**config.mk**
```make
export PLATFORM = asap7
export DESIGN_NAME = pipe_hazard_ctrl
export DESIGN_NICKNAME = d
export VERILOG_FILES = /design/src/rtl/pipe_hazard_ctrl.sv
export SDC_FILE = /design/constraint.sdc
export NUM_CORES = 1
export LEC_CHECK = 0
export ABC_CLOCK_PERIOD_IN_PS = 240
export BUFFER_PORTS_ARGS = -buffer_cell BUFx2_ASAP7_75t_R
export CORE_MARGIN = 0.5
export CORE_UTILIZATION = 49
export CORNER = BC
export DETAILED_ROUTE_END_ITERATION = 7
export GPL_TIMING_DRIVEN = 1
export HOLD_SLACK_MARGIN = 15.0
export PLACE_DENSITY = 0.86
export SKIP_CTS_REPAIR_TIMING = 1
export SYNTH_ARGS = -nofsm -noshare
export SYNTH_HDL_FRONTEND = slang
export SYNTH_SLANG_ARGS = --single-unit
```
**constraint.sdc**
```tcl
# times in ps, capacitances in fF
create_clock -name i_clk -period 240 [get_ports i_clk]
set_input_delay 12 -clock i_clk [delete_from_list [all_inputs] [get_ports i_clk]]
set_output_delay 12 -clock i_clk [all_outputs]
set_load 2 [all_outputs]
```
**src/rtl/pipe_hazard_ctrl.sv**
```systemverilog
// pipe_hazard_ctrl: hazard and sequencing controller for the 5-stage in-order
// pipeline. It drives stall/flush controls for the fetch, decode, execute and
// memory pipeline registers and selects execute-stage forwarding sources. It
// sequences a data-cache wait (MEM_WAIT), the post-mispredict redirect window
// (REDIRECT) and trap flushes. Load-use bubbles last one cycle.
//
// Ports:
//   i_clk, i_arst            clock, asynchronous active-high reset
//   i_rs*_addr_dec/_exec     source registers in decode / execute
//   i_rd_addr_{exec,mem,wb}  destination registers down the pipe
//   i_reg_we_{mem,wb}        register write enables in mem / writeback
//   i_load_instr_exec        execute holds a load
//   i_mispredict, i_trap     control events resolved in execute
//   i_icache_stall           fetch miss in progress
//   i_dcache_stall           memory-stage miss in progress
//   o_stall_*, o_flush_*     pipeline register hold / clear
//   o_forward_rs{1,2}        00 regfile, 01 writeback, 10 memory
//   o_stall_count            cycles with any stall     (HAZARD_PERF_EN)
//   o_flush_count            trap/mispredict/load-use  (HAZARD_PERF_EN)
//
// Build option: define HAZARD_PERF_EN to add the two performance counters.
module pipe_hazard_ctrl #(
    parameter int REG_ADDR_W      = 5,
    parameter int REDIRECT_CYCLES = 1
) (
    input  logic                  i_clk,
    input  logic                  i_arst,
    input  logic [REG_ADDR_W-1:0] i_rs1_addr_dec,
    input  logic [REG_ADDR_W-1:0] i_rs2_addr_dec,
    input  logic [REG_ADDR_W-1:0] i_rs1_addr_exec,
    input  logic [REG_ADDR_W-1:0] i_rs2_addr_exec,
    input  logic [REG_ADDR_W-1:0] i_rd_addr_exec,
    input  logic                  i_load_instr_exec,
    input  logic [REG_ADDR_W-1:0] i_rd_addr_mem,
    input  logic                  i_reg_we_mem,
    input  logic [REG_ADDR_W-1:0] i_rd_addr_wb,
    input  logic                  i_reg_we_wb,
    input  logic                  i_mispredict,
    input  logic                  i_trap,
    input  logic                  i_icache_stall,
    input  logic                  i_dcache_stall,
    output logic                  o_stall_fetch,
    output logic                  o_stall_dec,
    output logic                  o_stall_exec,
    output logic                  o_stall_mem,
    output logic                  o_flush_dec,
    output logic                  o_flush_exec,
    output logic                  o_flush_mem,
    output logic [1:0]            o_forward_rs1,
    output logic [1:0]            o_forward_rs2
`ifdef HAZARD_PERF_EN
    ,
    output logic [31:0]           o_stall_count,
    output logic [31:0]           o_flush_count
`endif
);

    typedef enum logic [1:0] {RUN, MEM_WAIT, REDIRECT} state_t;

    state_t     state, state_nxt;
    logic       saved_redir, saved_redir_nxt;  // state to resume after MEM_WAIT
    logic [2:0] redir_cnt, redir_cnt_nxt;
    logic       in_redirect;
    logic       load_use;
    logic       mem_hit1, wb_hit1, mem_hit2, wb_hit2;

    // Forwarding, memory stage wins over writeback; x0 is never forwarded.
    assign mem_hit1 = i_reg_we_mem && (i_rd_addr_mem != '0) && (i_rd_addr_mem == i_rs1_addr_exec);
    assign wb_hit1  = i_reg_we_wb  && (i_rd_addr_wb  != '0) && (i_rd_addr_wb  == i_rs1_addr_exec);
    assign mem_hit2 = i_reg_we_mem && (i_rd_addr_mem != '0) && (i_rd_addr_mem == i_rs2_addr_exec);
    assign wb_hit2  = i_reg_we_wb  && (i_rd_addr_wb  != '0) && (i_rd_addr_wb  == i_rs2_addr_exec);

    assign load_use = i_load_instr_exec && (i_rd_addr_exec != '0) &&
                      ((i_rd_addr_exec == i_rs1_addr_dec) || (i_rd_addr_exec == i_rs2_addr_dec));

    // The cycle the dcache stall drops, MEM_WAIT already behaves as the saved
    // state so events held in execute are served with no extra bubble.
    assign in_redirect = (state == REDIRECT) || ((state == MEM_WAIT) && saved_redir);

    always_comb begin
        state_nxt       = in_redirect ? REDIRECT : RUN;
        saved_redir_nxt = saved_redir;
        redir_cnt_nxt   = redir_cnt;
        o_stall_fetch   = 1'b0;
        o_stall_dec     = 1'b0;
        o_stall_exec    = 1'b0;
        o_stall_mem     = 1'b0;
        o_flush_dec     = 1'b0;
        o_flush_exec    = 1'b0;
        o_flush_mem     = 1'b0;
        o_forward_rs1   = mem_hit1 ? 2'b10 : (wb_hit1 ? 2'b01 : 2'b00);
        o_forward_rs2   = mem_hit2 ? 2'b10 : (wb_hit2 ? 2'b01 : 2'b00);

        if (i_dcache_stall) begin
            // Freeze everything; trap/mispredict stay pending in execute.
            {o_stall_fetch, o_stall_dec, o_stall_exec, o_stall_mem} = 4'hF;
            state_nxt       = MEM_WAIT;
            saved_redir_nxt = in_redirect;
        end else if (i_trap) begin
            {o_flush_dec, o_flush_exec, o_flush_mem} = 3'b111;
            state_nxt     = RUN;
            redir_cnt_nxt = 3'd0;
        end else if (i_mispredict) begin
            o_flush_dec   = 1'b1;
            o_flush_exec  = 1'b1;
            redir_cnt_nxt = 3'(REDIRECT_CYCLES);
            state_nxt     = (REDIRECT_CYCLES > 0) ? REDIRECT : RUN;
        end else if (in_redirect) begin
            // Decode is flushed anyway, so load-use needs no bubble here.
            o_flush_dec   = 1'b1;
            o_stall_fetch = i_icache_stall;
            redir_cnt_nxt = redir_cnt - 3'd1;
            if (redir_cnt <= 3'd1) state_nxt = RUN;
        end else if (load_use) begin
            // Covers a concurrent icache miss too: decode must hold, not clear.
            o_stall_fetch = 1'b1;
            o_stall_dec   = 1'b1;
            o_flush_exec  = 1'b1;
        end else if (i_icache_stall) begin
            o_stall_fetch = 1'b1;
            o_flush_dec   = 1'b1;
        end

        if (i_arst) begin
            {o_stall_fetch, o_stall_dec, o_stall_exec, o_stall_mem} = 4'h0;
            {o_flush_dec, o_flush_exec, o_flush_mem} = 3'b000;
            o_forward_rs1 = 2'b00;
            o_forward_rs2 = 2'b00;
        end
    end

    always_ff @(posedge i_clk or posedge i_arst) begin
        if (i_arst) begin
            state       <= RUN;
            saved_redir <= 1'b0;
            redir_cnt   <= 3'd0;
        end else begin
            state       <= state_nxt;
            saved_redir <= saved_redir_nxt;
            redir_cnt   <= redir_cnt_nxt;
        end
    end

`ifdef HAZARD_PERF_EN
    logic any_stall, flush_event;

    assign any_stall   = o_stall_fetch | o_stall_dec | o_stall_exec | o_stall_mem;
    assign flush_event = !i_dcache_stall &&
                         (i_trap || i_mispredict || (!in_redirect && load_use));

    always_ff @(posedge i_clk or posedge i_arst) begin
        if (i_arst) begin
            o_stall_count <= 32'd0;
            o_flush_count <= 32'd0;
        end else begin
            if (any_stall)   o_stall_count <= o_stall_count + 32'd1;
            if (flush_event) o_flush_count <= o_flush_count + 32'd1;
        end
    end
`endif

endmodule

```
==> metrics.yaml <==
floorplan:
  ios: 55
  die_h_um: 6.13
  start_util_pct: 52.4
  die_x_um: 6.13
  die_area_um2: 37.6
  rows: 18
  core_um2: 24.7
setup_path:
  path_cells: "INVx1 -> OR3x1 -> AND2x2 -> AND4x2 -> AOI211x1 -> BUFx2"
  cpPeakStageDelay_ps: 38
  crit_type: "register to output pin"
  worstPathRequired_ps: 228
  slowest_stage: "DFFASRHQNx1"
  start_kind: "register"
  critPathCaptureType: "output pin"
  crit_fanout: 4
  critical_path_arrival_ps: 180
sta:
  grt_setup_unrepaired: "false"
  post-route-min-period_ps: 192
  setup_violations: 0
  hold_viol_final: 0
  tightestPinTransition_ps: 52.1
  finalClockSkew_ps: 1.55
  finalSetupTns_ps: 0
  max_freq_mhz: 5200
  report.final.slew_viol_count: 0
  finalCritPeriodShare_pct: 80.1
  relSlewSlack_pct: 83.7
place:
  numPortBuffers: 54
  routabilityCongestion: 0.533
  hpwl_um: 261
synth:
  synth-seq-cells: 6
  synth_area_um2: 12.9
  synth_cells: 100
  async_flop_share_pct: 100
  ys.flop_type: "DFFASRHQNx1"
  avgSynthCellArea_um2: 0.129
  yosys_warnings: 1
  seq_area_frac_synth_pct: 17.6
  synth_cell_types: 24
clock_tree:
  cts_tree: "built"
  htree_levels: 1
  clockBufferDepth: 2
  cts_sinks: 6
  cts_made_buffers: 3
  cts_root_buf: "BUFx2"
  clkLatencyLatePin_ps: 27
  clk_pin_slew_worst_paths_ps: 10
detailed_routing:
  drc: 0
  viasPerCell: 6.09
  ant_nets: 0
  postRouteWirelength_um: 297
  via_count: 1231
  wl_per_cell_um: 1.47
  dr.pass1.iters: 2
  dr.first_iter.drc_count: 5
grt:
  grt_pass1_wl_um: 479
  gr-total-overflow: 0
  first_global_vias: 1207
  grt_max_degree: 10
  grtUsageTotal_pct: 10.2
finish:
  layout_commonest_cell: "BUFx2"
  drive_gt1_share_pct: 63.3
  fin_nets: 212
  num_antenna_cells: 0
  layout_common_cells: "BUFx2 (63), XOR2x2 (18), XNOR2x2 (10), INVx1 (8), AO21x1 (7)"
  syn_to_final_growth_pct: 44.2
  fillers: 129
power:
  p_total_mw: 0.151
  power_leakage_nw: 11.9
  irDropWorstVdd_v: 0.00355
  p_per_area_nw_per_um2: 8100
min_path:
  hold_class: "input port to asynchronous set/reset pin"
outcome:
  status: "finished clean"
run:
  drv_cap: 0
## through the flow
stage / cells / utilization [%] / area, µm² / worst slack [ps] / hold WS [ps]
floorplan: 105 / - / 13.1 / 96.4 / 2.03
global placement: 193 / 72.9 / 18.0 / 75.6 / 22.1
detailed placement: 193 / 72.9 / 18.0 / 73.6 / 22.2
CTS: 196 / 73.8 / 18.2 / 48.8 / -6.79
global route: 202 / 75.5 / 18.6 / 42.1 / 16.3
finish: 202 / 75.5 / 18.6 / 47.9 / 15.3
## power by group
| part | leakage [nW] | internal, mW | switching, mW |
|---|---|---|---|
| logic | 11.1 | 0.0532 | 0.0336 |
| registers | 0.663 | 0.0305 | 0.00319 |
| clock network | 0.130 | 0.0166 | 0.0138 |
| total | 11.9 | 0.100 | 0.0506 |
## layout make-up
type / count / area [µm²] / share of cell area [%]
multi-input combinational: 83 / 10.1 / 54.2
timing repair buffer: 60 / 4.37 / 23.5
sequential: 6 / 2.27 / 12.2
inverter: 8 / 0.350 / 1.88
tie: 6 / 0.262 / 1.41
clock buffer: 3 / 0.219 / 1.17
tap: 36 / 1.05 / 5.63
## registers in the layout, summed over array words and instances (netlist names)
name	flops
redir_cnt	3
saved_redir	1
state	2
## final timing paths
path                         startpoint           end  slack, ps  depth (start not counted)
min reg2reg                 saved_redir   saved_redir         47                          2
min                              i_arst  redir_cnt[1]         15                          3
min in group i_clk         i_mispredict  redir_cnt[0]         15                          4
max                            state[1]   o_flush_dec         48                          6
max reg2reg                    state[1]      state[1]         87                          6
max in group asynchronous        i_arst      state[1]        210                          3
## logic make-up (layout without fill, tap and decap cells)
family / count (synthesis) / count (layout) / synth area share [%]
XOR/XNOR: 30 / 30 / 37.5
AO/OA/AOI/OAI: 15 / 15 / 12.6
buffers and inverters: 10 / 71 / 3.84
other: 1 / 6 / 0.339
flip-flops: 6 / 6 / 17.6
AND/OR/NAND/NOR: 38 / 38 / 28.1
## routing by layer
| metal | share of wire [%] | track usage, % | wire, µm | vias up |
|---|---|---|---|---|
| M3 | 49 | 21.8 | 145 | 105 |
| M4 | 11 | 3.43 | 32 | 34 |
| M7 | 0 | 0 | 0 | - |
| M6 | 0 | 0 | 0 | 0 |
| M5 | 8.1 | 3.90 | 24 | 0 |
| M1 | - | - | - | 470 |
| M2 | 32 | 20.4 | 95 | 622 |
## synthesized netlist by cell type (4+ instances only)
master | count | area share, %
XOR2x2 | 18 | 22
INVx1 | 8 | 2.7
XNOR2x2 | 10 | 12
AND2x2 | 6 | 4.1
NOR2x1 | 5 | 3.4
OR5x1 | 5 | 4.5
DFFASRHQNx1 | 6 | 18
OR3x1 | 4 | 2.7
AO21x1 | 7 | 4.7
NAND2x1 | 5 | 3.4
AND4x1 | 5 | 4.0
## worst max-delay path, delay by kind of cell (launching register included)
family / cells / cell delay, ps
AOI/OAI and AO/OA: 1 / 15
buffers and inverters: 2 / 30
and+or+nand+nor: 3 / 70
DFF: 1 / 38
No activity file was read; power rests on OpenSTA's default activity.
